**src/rtl/gray_pkg.sv**
```systemverilog
// Shared Gray-code helpers and width bounds for gray_counter and its consumers.
package gray_pkg;

    localparam int GRAY_WIDTH_MIN = 2;
    localparam int GRAY_WIDTH_MAX = 32;

    function automatic logic [31:0] bin2gray(input logic [31:0] b);
        return b ^ (b >> 1);
    endfunction

    // Narrower codes are zero-extended, which leaves the prefix XOR unchanged.
    function automatic logic [31:0] gray2bin(input logic [31:0] g);
        logic [31:0] b;
        b[31] = g[31];
        for (int i = 30; i >= 0; i--) begin
            b[i] = b[i + 1] ^ g[i];
        end
        return b;
    endfunction

endpackage

```
**src/rtl/gray_next.sv**
```systemverilog
// Combinational next-count and wrap/overflow flag for gray_counter.
// GRAY_COUNTER_SAT_EN makes the count hold at its terminal value instead of wrapping.
module gray_next
    import gray_pkg::*;
#(
    parameter int WIDTH = 2
) (
    input  logic [WIDTH-1:0] bin,
    input  logic             down,
    input  logic             en,
    output logic [WIDTH-1:0] next_bin,
    output logic             wrap
);

    logic [WIDTH:0]   up_sum;
    logic [WIDTH:0]   dn_diff;
    logic [WIDTH-1:0] step_bin;
    logic             edge_hit;

    // The extra top bit is the carry (up) or borrow (down); it only feeds the flag.
    assign up_sum   = {1'b0, bin} + {{WIDTH{1'b0}}, 1'b1};
    assign dn_diff  = {1'b0, bin} - {{WIDTH{1'b0}}, 1'b1};
    assign edge_hit = down ? dn_diff[WIDTH] : up_sum[WIDTH];
    assign step_bin = down ? dn_diff[WIDTH-1:0] : up_sum[WIDTH-1:0];

`ifdef GRAY_COUNTER_SAT_EN
    function automatic logic [WIDTH-1:0] saturate(input logic [WIDTH-1:0] cur,
                                                  input logic [WIDTH-1:0] stepped,
                                                  input logic             at_edge);
        return at_edge ? cur : stepped;
    endfunction
`endif

    always_comb begin
        next_bin = bin;
        wrap     = 1'b0;
        if (en) begin
`ifdef GRAY_COUNTER_SAT_EN
            next_bin = saturate(bin, step_bin, edge_hit);
`else
            next_bin = step_bin;
`endif
            wrap = edge_hit;
        end
    end

endmodule

```
**src/rtl/gray_counter.sv**
```systemverilog
// Parametrised up/down Gray counter with clear, load and registered wrap pulse.
// Define GRAY_COUNTER_SAT_EN for saturating mode (o_wrap then flags an overflow attempt).
module gray_counter
    import gray_pkg::*;
#(
    parameter int          WIDTH     = 2,
    parameter int unsigned RESET_VAL = 0
) (
    input  logic             i_clk,
    input  logic             i_rst,
    input  logic             i_clear,
    input  logic             i_load,
    input  logic [WIDTH-1:0] i_load_val,
    input  logic             i_en,
    input  logic             i_down,
    output logic [WIDTH-1:0] o_gray,
    output logic [WIDTH-1:0] o_bin,
    output logic             o_wrap
);

    if (WIDTH < GRAY_WIDTH_MIN || WIDTH > GRAY_WIDTH_MAX) begin : g_bad_width
        $error("gray_counter: WIDTH out of range");
    end
    if (64'(RESET_VAL) >= (64'd1 << WIDTH)) begin : g_bad_reset
        $error("gray_counter: RESET_VAL does not fit in WIDTH bits");
    end

    function automatic logic [WIDTH-1:0] to_gray(input logic [WIDTH-1:0] b);
        return WIDTH'(bin2gray(32'(b)));
    endfunction

    localparam logic [WIDTH-1:0] RST_BIN  = WIDTH'(RESET_VAL);
    localparam logic [WIDTH-1:0] RST_GRAY = WIDTH'(bin2gray(32'(RESET_VAL)));

    logic [WIDTH-1:0] bin_q;
    logic [WIDTH-1:0] gray_q;
    logic             wrap_q;
    logic [WIDTH-1:0] step_bin;
    logic             step_wrap;

    gray_next #(
        .WIDTH(WIDTH)
    ) u_next (
        .bin     (bin_q),
        .down    (i_down),
        .en      (i_en),
        .next_bin(step_bin),
        .wrap    (step_wrap)
    );

    // Gray is encoded from the next binary value, never decoded from bin_q,
    // so o_gray is a clean flop output with exactly one bit moving per step.
    always_ff @(posedge i_clk or posedge i_rst) begin
        if (i_rst) begin
            bin_q  <= RST_BIN;
            gray_q <= RST_GRAY;
            wrap_q <= 1'b0;
        end else if (i_clear) begin
            bin_q  <= '0;
            gray_q <= '0;
            wrap_q <= 1'b0;
        end else if (i_load) begin
            bin_q  <= i_load_val;
            gray_q <= to_gray(i_load_val);
            wrap_q <= 1'b0;
        end else if (i_en) begin
            bin_q  <= step_bin;
            gray_q <= to_gray(step_bin);
            wrap_q <= step_wrap;
        end else begin
            wrap_q <= 1'b0;
        end
    end

    assign o_bin  = bin_q;
    assign o_gray = gray_q;
    assign o_wrap = wrap_q;

endmodule

```
**config.mk**
```make
export PLATFORM = ihp-sg13g2
export DESIGN_NAME = gray_counter
export DESIGN_NICKNAME = d
export VERILOG_FILES = /design/src/rtl/gray_pkg.sv /design/src/rtl/gray_next.sv /design/src/rtl/gray_counter.sv
export SDC_FILE = /design/constraint.sdc
export NUM_CORES = 1
export LEC_CHECK = 0
export BUFFER_PORTS_ARGS = -buffer_cell sg13g2_buf_2
export CORE_AREA = 22 22 85 88
export DETAILED_ROUTE_END_ITERATION = 6
export DIE_AREA = 0 0 107 110
export SYNTH_ARGS = -nofsm -noshare
export SYNTH_HDL_FRONTEND = slang
export SYNTH_SLANG_ARGS = --single-unit
```
**constraint.sdc**
```tcl
create_clock -name i_clk -period 0.9 [get_ports i_clk]
set_input_delay 0.135 -clock i_clk [delete_from_list [all_inputs] [get_ports i_clk]]
set_output_delay 0.135 -clock i_clk [all_outputs]
set_load 0.01 [all_outputs]
```
==> results of run 1 <==
==> final cells by class <==
class	count	area [sq um]	share of cell area, %
Clock buffer	3	27.2	4.81
Sequential cell	4	196	34.6
Inverter	3	16.3	2.88
Multi-Input combinational cell	20	218	38.5
Timing Repair Buffer	12	109	19.2
==> critical path: cells and delay by family, from the launching register on <==
family | cells | cell delay, ns
flops | 1 | 0.25
compound gates | 1 | 0.16
xor+xnor | 1 | 0.12
simple gates | 1 | 0.06
==> synthesized netlist by cell type, drive strengths merged <==
library cell / n / area, sq um
dfrbpq: 4 / 196
inv: 3 / 16.3
nor2: 3 / 21.8
nand4: 2 / 21.8
xnor2: 2 / 29.0
xor2: 2 / 29.0
a21oi: 1 / 9.07
a221oi: 1 / 14.5
a22oi: 1 / 10.8
buf: 1 / 7.26
nand2: 1 / 7.26
nand2b: 1 / 9.07
nand3: 1 / 9.07
nand3b: 1 / 12.7
nor2b: 1 / 9.07
nor4: 1 / 10.9
o21ai: 1 / 9.07
or4: 1 / 14.5
==> state kept, by name (all words and copies together), names as in the netlist <==
register and count:
o_gray 1, o_wrap 1, o_bin 2
==> logic make-up (layout without fill, tap and decap cells) <==
family,after synthesis,after routing,share of synthesized area [%]
AO/OA/AOI/OAI,4,4,9.95
XOR/XNOR,4,4,13.3
buffers and inverters,4,18,5.39
flip-flops,4,4,44.8
AND/OR/NAND/NOR,12,12,26.6
==> worst max path at each step <==
| stage | end | slack [ns] |
|---|---|---|
| finish | o_gray[0]$_DFFE_PP0P_ | 0.15 |
| floorplan | o_bin[1]$_DFFE_PP0P_ | 0.23 |
| detailed placement | o_gray[0]$_DFFE_PP0P_ | 0.17 |
| CTS | o_gray[0]$_DFFE_PP0P_ | 0.16 |
| global route | o_wrap$_DFF_PP0_ | 0.11 |
| global placement | o_gray[0]$_DFFE_PP0P_ | 0.18 |
==> metal layers <==
layer,vias to the layer above,track usage (%)
Metal1,131,-
Metal2,95,4.00
Metal3,0,2.01
Metal4,0,0
Metal5,-,0
==> power groups by stage <==
stage	combinational (mW)	sequential, mW	clock, mW
2_1_floorplan	0.0324	0.268	0
3_3_place_gp	0.0692	0.267	0
3_5_place_dp	0.0688	0.267	0
4_1_cts	0.0690	0.265	0.112
5_1_grt	0.0748	0.267	0.120
6_report	0.0673	0.265	0.109
==> metrics by stage <==
step | setup WS, ns | cells | hold slack (ns)
floorplan | 0.232 | 28 | 0.191
global placement | 0.181 | 39 | 0.300
detailed placement | 0.167 | 39 | 0.301
CTS | 0.157 | 42 | 0.153
global route | 0.114 | 42 | 0.168
finish | 0.151 | 42 | 0.154
==> summary.md, run 1 <==
| Metric | Value |
|---|---|
| Status | finished clean |
| Slowest stage delay, CP | ~0.25 ns |
| Req. time, crit path | roughly 0.9 ns |
| Antenna violations before repair | 0 |
| Crit Path Category | reg2reg |
| Synth unique cells | 18 |
| Post-Syn Area | ~440 sq um |
| Worst-path fanout max | 7 |
| Commonest non-fill, non-tap cell in the layout | buf_2 |
| Sw Ratio | around a fifth |
| Filler cell count | between 300 and 400 |
| Number of I/O pins | 13 |
| Max Clock Skew | 0.000220 ns |
| Reg-to-Reg End | o_gray[0]$_DFFE_PP0P_ |
| Clk root buf | buf_2 |
| PwrDens | ~800 nW/um^2 |
| Chip height | around 110 um |
| Reg power frac | 60.0% |
| Num CTS Buffers | 3 |
| Area Growth Syn to Fin | 29.5% |
| Leak | ~220 nW |
| Int Power | ~0.36 mW |
| Fin area | roughly 570 sq um |
| Setup_tns | 0 ns |
| Post_cts resized | 0 |
| Critical Path Start Type | flop |
| GRT overflow | 0 |
| Post-CTS setup buffers | 0 |
| Critical Path Slowest Stage Cell | dfrbpq_1 |
| Clk sinks | 4 |
| Worst Setup End Kind | flop |
| FF-to-FF setup slack | ~0.15 ns |
| DRC Markers | 0 |
| Most frequent cells in the layout | buf_2 (15), dfrbpq_1 (4), inv_1 (3), nor2_1 (3) |
| Critical path, cell by cell | xnor2_1 > nand2_1 > a221oi_1 |
| Period utilization | approximately 83% |
| First-pass GRT wire length | roughly 1600 um |
| Logic pwr share | 15.2% |
| Critical Path AT | approximately 0.73 ns |
| Reg2Reg Launch Point | o_bin[1]$_DFFE_PP0P_ |
| Clk slew on worst S/H paths | roughly 0.03 ns |
| Hold EP | o_bin[0]$_DFFE_PP0P_ |
| Die outline width | approximately 110 um |
| Synth Area per Inst | between 15 and 20 sq um |
| Die area | 11,800 sq um |
| Max-Cap Viols | 0 |
| Final Util | between 10% and 20% |
| Hold Crit Class | in2reg |
| Syn_nets | 36 |
| Sw power | slightly below 0.09 mW |
| Vias per inst | approximately 5.4 |
| RSZ-0062 raised after global routing | false |
| Routability congestion estimate | around 0.46 |
| Pwr Total | 0.442 mW |
| Largest net degree at the start of global routing | 9 |
| N_diodes | 0 |
| Slew Viols, Final | 0 |
| Max-fanout violation count | 0 |
| Synth Instances | 28 |
| Input/output buffers | 12 |
| Syn. warnings | 1 |
| Clock share of power | 24.7% |
| Fraction of layout cells with a size suffix above 1 | between 30% and 40% |
| GRT Total Usage | about 1.4% |
| Sequential-to-total area share from yosys stat | 44.8% |
| Metal2 WL | around 620 um |
| Pre-antenna DRT Iters | 2 |
| DR iter-0 viols | 10 |
| Wire per inst | between 20 and 30 um |
| TritonCTS clock tree | built |
| Initial Util | between 10% and 20% |
| Metal4 wire length | 0 um |
| Total number of vias | 226 |
| Reg2Reg Depth | 3 |
| Drt total wl | between 1000 and 1500 um |
| Worst-Skew Late Latency | between 0.1 and 0.15 ns |
| Row count | 17 |
| Placed instance area | 539 sq um |
| Max-slew headroom | a little over nine tenths |
| Highest routed layer | Metal3 |
| Fmax achieved | approximately 1.3 GHz |
| Fin. Hold Viols | 0 |
| Vias in the first global route | 253 |
| Measured slew at the worst slew-check pin | between 0.1 and 0.15 ns |
| CTS Buffer Depth | 2 |
| H-tree levels | 1 |
| Final ANT Viol Nets | 0 |
| FF+latch count, synth | 4 |
| Tmin final | 0.749 ns |
| Worst Hold Path Cells | 2 |
| Hold path startpoint | i_clear |
| Core ar. | 4040 sq um |
| Net count, final | between 50 and 60 |
| Hold-fix buffers, CTS | 0 |
| Maximum vdd ir drop | between 1 and 1.5 mV |
| Worst Setup SP | o_bin[1]$_DFFE_PP0P_ |
| # Taps | 0 |
| Final setup vio count | 0 |
| Metal3 routed WL | between 400 and 500 um |
Note: power is estimated with default switching activity, not from simulation.
==> run 2: changes to the inputs <==
ABC_AREA = 1   (was unset)
clock period = 0.8 ns   (was 0.9 ns; I/O delays follow)
==> run 2 against run 1 <==
First-iteration DRC count down 10%. Global-route usage barely moved. Via count increased by 11%. Core utilization rose by 1.7 points. Clock skew about the same. Largest cell class unchanged. Highest routed layer unchanged.
==> summary.md, run 2 <==
| Metric | Value |
|---|---|
| Fin. Hold Viols | 0 (unchanged) |
| Reg-to-Reg End | o_gray[0]$_DFFE_PP0P_ |
| Critical path, cell by cell | nand2_2 > nand2_2 > o21ai_1 > nand2_1 > nand2_1 > nand3_1 > nand2_1 |
| Synth Instances | 35 (+25%) |
| Chip height | 110 um (unchanged) |
| Tmin final | 0.790 ns (+0.0408 ns) |
| Syn. warnings | 1 (unchanged) |
| Vias per inst | 4.83 (-10%) |
| Clk root buf | buf_2 |
| Drt total wl | 1130 um (+6.4%) |
| Wire per inst | 21.7 um (-14%) |
| Reg2Reg Launch Point | o_bin[0]$_DFFE_PP0P_ |
| Worst-Skew Late Latency | 0.13 ns (about the same) |
| Total number of vias | 251 (+11%) |
| DR iter-0 viols | 9 (-1) |
| Status | finished clean |
| RSZ-0062 raised after global routing | true |
| First-pass GRT wire length | 1640 um (+0.43%) |
| Commonest non-fill, non-tap cell in the layout | buf_2 |
| Critical Path AT | 0.81 ns (+0.08 ns) |
| TritonCTS clock tree | built |
| Synth unique cells | 16 (-2) |
| Input/output buffers | 12 (unchanged) |
| Maximum vdd ir drop | 0.785 mV (-43%) |
| Fin area | 633 sq um (+12%) |
| Yosys top cell area share | 42.4% (-2.5 points) |
| Metal3 routed WL | 506 um (+15%) |
| Most used cell, CP | nand2_1 |
| Area Growth Syn to Fin | 36.9% |
| GRT overflow | 0 (unchanged) |
| Critical Path Slowest Stage Cell | dfrbpq_2 |
| Fraction of layout cells with a size suffix above 1 | 44.2% (+8.5 points) |
| Antenna violations before repair | 0 (unchanged) |
| Max Clock Skew | 0.000278 ns (+0.0000585 ns) |
| Worst-path fanout max | 5 (-2) |
| Placed instance area | 564 sq um (+4.7%) |
| Num CTS Buffers | 3 (unchanged) |
| Clk slew on worst S/H paths | 0.03 ns (about the same) |
| Clk sinks | 4 (unchanged) |
| Synth top area cells | dfrbpq_1 (42%), nand2_1 (13%), o21ai_1 (5.9%), inv_1 (4.7%), nand2_2 (4.7%) |
| Number of I/O pins | 13 (unchanged) |
| Highest routed layer | Metal3 |
| Hold-fix buffers, CTS | 0 (unchanged) |
| Period utilization | 98.7% (+15 points) |
| Synth Area per Inst | 13.2 sq um (-15%) |
| Core ar. | 4040 sq um (unchanged) |
| Req. time, crit path | 0.82 ns (-0.07 ns) |
| Syn_nets | 43 (+19%) |
| Die outline width | 107 um (unchanged) |
| Metal4 wire length | 0 um (unchanged) |
| Yosys top cell by area | dfrbpq_1 |
| Main synth FF type | dfrbpq_1 |
| Hold path startpoint | i_clear |
| Hold EP | o_bin[1]$_DFFE_PP0P_ |
| Final ANT Viol Nets | 0 (unchanged) |
| Largest net degree at the start of global routing | 6 (-3) |
| # Taps | 0 (unchanged) |
| Top post-synthesis cells by count | nand2_1 (8), dfrbpq_1 (4), inv_1 (4), o21ai_1 (3) |
| H-tree levels | 1 (unchanged) |
| Metal2 WL | 622 um (+0.48%) |
| Most frequent cells in the layout | buf_2 (15), nand2_1 (8) |
| Leak | 210 nW (-3.6%) |
| Max-slew headroom | 94.9% (+0.46 points) |
| N_diodes | 0 (unchanged) |
| Net count, final | 62 (+19%) |
| Measured slew at the worst slew-check pin | 0.129 ns (-0.0116 ns) |
| Max-fanout violation count | 0 (unchanged) |
| Initial Util | 11.5% (+0.63 points) |
| GRT Total Usage | 1.41% (-0.036 points) |
| Vias in the first global route | 267 (+5.5%) |
| FF+latch count, synth | 4 (unchanged) |
| Crit Path Category | reg2reg |
| Critical Path Start Type | flop |
| Hold WS | 0.133 ns (-0.0205 ns) |
| PwrDens | 801 nW/um^2 (+2.6%) |
| FF-to-FF setup slack | 0.01 ns (-0.14 ns) |
| Hold Crit Class | in2reg |
| Row count | 17 (unchanged) |
| Die area | 11,800 sq um (unchanged) |
| Slowest stage delay, CP | 0.20 ns (-0.05 ns) |
| CTS Buffer Depth | 2 (unchanged) |
| Top-count cell post-synth | nand2_1 |
| DRC Markers | 0 (unchanged) |
| Routability congestion estimate | 0.477 (+3.1%) |
| Post-Syn Area | 463 sq um (+5.8%) |
| Slew Viols, Final | 0 (unchanged) |
| Fmax achieved | 1.27 GHz (-5.2%) |
| Final setup vio count | 0 (unchanged) |
| Max-Cap Viols | 0 (unchanged) |
| Worst Setup End Kind | flop |
| Sequential-to-total area share from yosys stat | 42.4% (-2.5 points) |
| Setup_tns | 0 ns (unchanged) |
| Reg2Reg Depth | 7 (+4) |
| Worst Hold Path Cells | 2 (unchanged) |
| HPWL Detailed | about 950 um |
| Pre-antenna DRT Iters | 2 (unchanged) |
| Max reg flops | 2 (unchanged) |
==> run 2: changes by cell type after synthesis, moves of 2 or more <==
cell,delta
nor2_1,-2
nand4_1,-2
nand2_1,+7
nand2_2,+2
nor3_1,+2
o21ai_1,+2
==> run 2: worst max-delay path by stage <==
| stage | startpoint | endpoint | slack (ns) | cells past startpoint |
|---|---|---|---|---|
| global placement | o_bin[0]$_DFFE_PP0P_ | o_gray[0]$_DFFE_PP0P_ | 0.02 | 8 |
| detailed placement | o_bin[0]$_DFFE_PP0P_ | o_gray[0]$_DFFE_PP0P_ | -0.008 | 8 |
| finish | o_bin[0]$_DFFE_PP0P_ | o_gray[0]$_DFFE_PP0P_ | 0.01 | 7 |
| global route | o_bin[0]$_DFFE_PP0P_ | o_gray[0]$_DFFE_PP0P_ | -0.08 | 7 |
| CTS | o_bin[0]$_DFFE_PP0P_ | o_gray[0]$_DFFE_PP0P_ | 0.01 | 7 |
| floorplan | o_bin[0]$_DFFE_PP0P_ | o_gray[0]$_DFFE_PP0P_ | 0.04 | 8 |
==> run 2: layer usage <==
layer,GRT usage (%),vias up
Metal3,2.29,0
Metal5,0,-
Metal4,0,0
Metal1,-,150
Metal2,3.47,101
==> run 2: kinds of logic (layout without fill, tap and decap cells) <==
group                  after synthesis  count (layout)  synth area share, %
AND/OR/NAND/NOR                     19              19                 35.3
XOR/XNOR                             2               2                 6.27
buffers and inverters                5              22                 6.27
flip-flops                           4               4                 42.4
AO/OA/AOI/OAI                        5               5                 9.80
==> run 2: worst max-delay path: cells and delay by family (launching register included) <==
family,cells,cell delay (ns)
compound gates,1,0.13
flops,1,0.20
simple gates,6,0.35
==> run 2: metrics by stage <==
| step | utilization, % | cells | setup slack (ns) | power [mW] |
|---|---|---|---|---|
| floorplan | - | 35 | 0.0412 | 0.341 |
| finish | 15.7 | 52 | 0.0101 | 0.507 |
| global route | 15.7 | 52 | -0.0772 | 0.536 |
| detailed placement | 14.0 | 46 | -0.00813 | 0.381 |
| CTS | 14.7 | 49 | 0.0122 | 0.504 |
| global placement | 14.0 | 46 | 0.0179 | 0.379 |
==> run 2: final cells by class <==
cell class | instances | area (sq um)
clock buffers | 3 | 27.2
fillers | 326 | 3410
inverters | 4 | 23.6
multi-input cells | 26 | 254
flip-flops and latches | 4 | 198
repair buffers | 15 | 131
==> run 2: report_power, final <==
group | switching (mW) | total [mW] | internal [mW]
clock network | 0.0472 | 0.120 | 0.0730
logic | 0.0480 | 0.0897 | 0.0418
registers | 0.00728 | 0.297 | 0.290
==> run 2: repair_timing <==
action | CTS | global route
pin swaps | 0 | 2
setup endpoints to repair | 1 | 2
resized for setup | 1 | 4
setup buffers | 0 | 3
cloned | 0 | 0
==> run 3: changes to the inputs <==
BUFFER_PORTS_ARGS = unset   (was -buffer_cell sg13g2_buf_2)
DONT_BUFFER_PORTS = 1   (was unset)
==> run 3 against run 2 <==
First-iteration DRC count grew to 3.9 times the previous value. Die area is the same. Critical endpoint unchanged. Setup slack better by 0.0086 ns. Design area fell by 19%. Sequential power barely moved. Clock-buffer cell count unchanged.
==> summary.md, run 3 (same netlist as run 2, synthesis figures left out) <==
| Metric | Value |
|---|---|
| Status | finished clean |
| Req. time, crit path | 0.82 ns (about the same) |
| Critical Path Start Type | flop |
| CTS Buffer Depth | 2 (unchanged) |
| Slowest stage delay, CP | 0.21 ns (about the same) |
| DR iter-0 viols | 35 (+26) |
| Number of I/O pins | 13 (unchanged) |
| Critical Path Slowest Stage Cell | dfrbpq_2 |
| Pre-antenna DRT Iters | 2 (unchanged) |
| RSZ-0062 raised after global routing | true |
| Area of the multi-input gates | 238 sq um (-6.4%) |
| Total number of vias | 238 (-5.2%) |
| N_diodes | 0 (unchanged) |
| Drt total wl | 1100 um (-2.7%) |
| Clk slew on worst S/H paths | 0.03 ns (about the same) |
| Clk root buf | buf_2 |
| Area Growth Syn to Fin | 11.0% |
| Post-route insts no fill | 41 (-21%) |
| Max Clock Skew | 0.00361 ns (+0.00333 ns) |
| Fin area | 513 sq um (-19%) |
| DRC Markers | 0 (unchanged) |
| GRT Total Usage | 1.49% (+0.081 points) |
| Worst-Skew Late Latency | 0.14 ns (about the same) |
| Core ar. | 4040 sq um (unchanged) |
| Worst Setup End Kind | flop |
| H-tree levels | 1 (unchanged) |
| Crit Path Category | reg2reg |
| Slew Viols, Final | 0 (unchanged) |
| Vias in the first global route | 248 (-7.1%) |
| Vias per inst | 5.80 (+20%) |
| Max-slew headroom | 94.5% (-0.41 points) |
| Fin. Hold Viols | 0 (unchanged) |
| CP bufs+invs | 1 (+1) |
| CP top delay family | simple AND/OR/NAND/NOR gates |
| PwrDens | 934 nW/um^2 (+17%) |
| FF-to-FF setup slack | 0.02 ns (about the same) |
| Worst-path fanout max | 5 (unchanged) |
| Wire per inst | 26.8 um (+23%) |
| # Taps | 0 (unchanged) |
| Most used cell, CP | nand2_1 |
| Routability congestion estimate | 0.477 (+0.10%) |
| TritonCTS clock tree | built |
| Maximum vdd ir drop | 1.81 mV (+130%) |
| Largest net degree at the start of global routing | 6 (unchanged) |
| Chip height | 110 um (unchanged) |
| Placed instance area | 470 sq um (-17%) |
| Num CTS Buffers | 3 (unchanged) |
| Die area | 11,800 sq um (unchanged) |
| Tmin final | 0.781 ns (-0.00859 ns) |
| Input/output buffers | 0 (-12) |
| Fraction of layout cells with a size suffix above 1 | 17.1% (-27 points) |
| Hold-fix buffers, CTS | 0 (unchanged) |
| Final setup vio count | 0 (unchanged) |
| Sequential cell area | 198 sq um (unchanged) |
| Commonest non-fill, non-tap cell in the layout | nand2_1 |
| Max-Cap Viols | 0 (unchanged) |
| Net count, final | 51 (-18%) |
| Fmax achieved | 1.28 GHz (+1.1%) |
| Measured slew at the worst slew-check pin | 0.139 ns (+0.0102 ns) |
| Clk sinks | 4 (unchanged) |
| Hold Crit Class | in2reg |
| Filler cell count | 321 (-1.5%) |
| Most frequent cells in the layout | nand2_1 (8), inv_1 (4), buf_1 (4) |
| Max-fanout violation count | 0 (unchanged) |
| Critical path, cell by cell | buf_1 > xnor2_1 > nand2_1 > o21ai_1 > nand2_1 > nand3_1 > nand2_1 |
| Period utilization | 97.7% (-1.1 points) |
| Placed Cells | 36 (-22%) |
| GRT overflow | 0 (unchanged) |
| Initial Util | 11.5% (unchanged) |
| Max reg flops | 2 (unchanged) |
| Row count | 17 (unchanged) |
| Final ANT Viol Nets | 0 (unchanged) |
| Die outline width | 107 um (unchanged) |
| Leak | 218 nW (+3.7%) |
| Critical Path AT | 0.80 ns (about the same) |
| First-pass GRT wire length | 1680 um (+2.6%) |
| Antenna violations before repair | 0 (unchanged) |
==> run 3: cell types whose count changed in the layout (fill, tap and decap cells not counted), sizes merged <==
cell | before | now
buf | 18 | 7
==> run 3: area by class of cell <==
type | instances | share of cell area (%)
multi-input cells | 26 | 46.3
flip-flops and latches | 4 | 38.5
repair buffers | 4 | 5.65
clock buffers | 3 | 5.30
inverters | 4 | 4.24
==> run 3: final timing paths <==
| check | startpoint | end | cells past startpoint |
|---|---|---|---|
| max | o_bin[0]$_DFFE_PP0P_ | o_gray[0]$_DFFE_PP0P_ | 7 |
| min | i_clear | o_bin[0]$_DFFE_PP0P_ | 1 |
| max reg2reg | o_bin[0]$_DFFE_PP0P_ | o_gray[0]$_DFFE_PP0P_ | 7 |
| min reg2reg | o_gray[0]$_DFFE_PP0P_ | o_gray[0]$_DFFE_PP0P_ | 2 |
| max in group asynchronous | i_rst | o_bin[1]$_DFFE_PP0P_ | 1 |
| min in group asynchronous | i_rst | o_bin[0]$_DFFE_PP0P_ | 1 |
==> run 3: worst reg2reg max path, delay by kind of cell, from the launching register on <==
kind | cells | stage delay [ns]
AOI/OAI and AO/OA | 1 | 0.05
and+or+nand+nor | 4 | 0.22
buffers and inverters | 1 | 0.08
xor gates and xnor gates | 1 | 0.11
DFF | 1 | 0.21
==> run 3: through the flow <==
stage / hold WS [ns] / setup WS, ns / total power [mW] / setup TNS [ns] / util (%)
6_report: 0.0309 / 0.0187 / 0.480 / 0 / 12.7
5_1_grt: 0.0201 / -0.0620 / 0.504 / -0.0828 / 12.7
4_1_cts: 0.0279 / 0.00191 / 0.483 / 0 / 12.3
3_5_place_dp: 0.177 / -0.00221 / 0.354 / -0.00221 / 11.6
3_3_place_gp: 0.181 / 0.0170 / 0.353 / 0 / 11.6
2_1_floorplan: 0.173 / 0.0412 / 0.341 / 0 / -
==> run 3: per-layer routing <==
layer   wire length [um]  up-vias  track usage (%)
Metal1                 -      127                -
Metal2               583      109             3.96
Metal3               501        2             2.20
Metal4                12        0                0
Metal5                 0        -                0
==> run 3: timing repair <==
action	in CTS	in global routing
endpoints found under the hold margin	0	0
setup buffers	0	2
pin swaps	2	3
endpoints found under the setup margin	1	2
gates resized for setup	1	0
==> run 3: power by group <==
group          internal, mW  switching [mW]
clock                0.0731          0.0516
sequential            0.289         0.00867
combinational        0.0235          0.0330
total                 0.386          0.0933
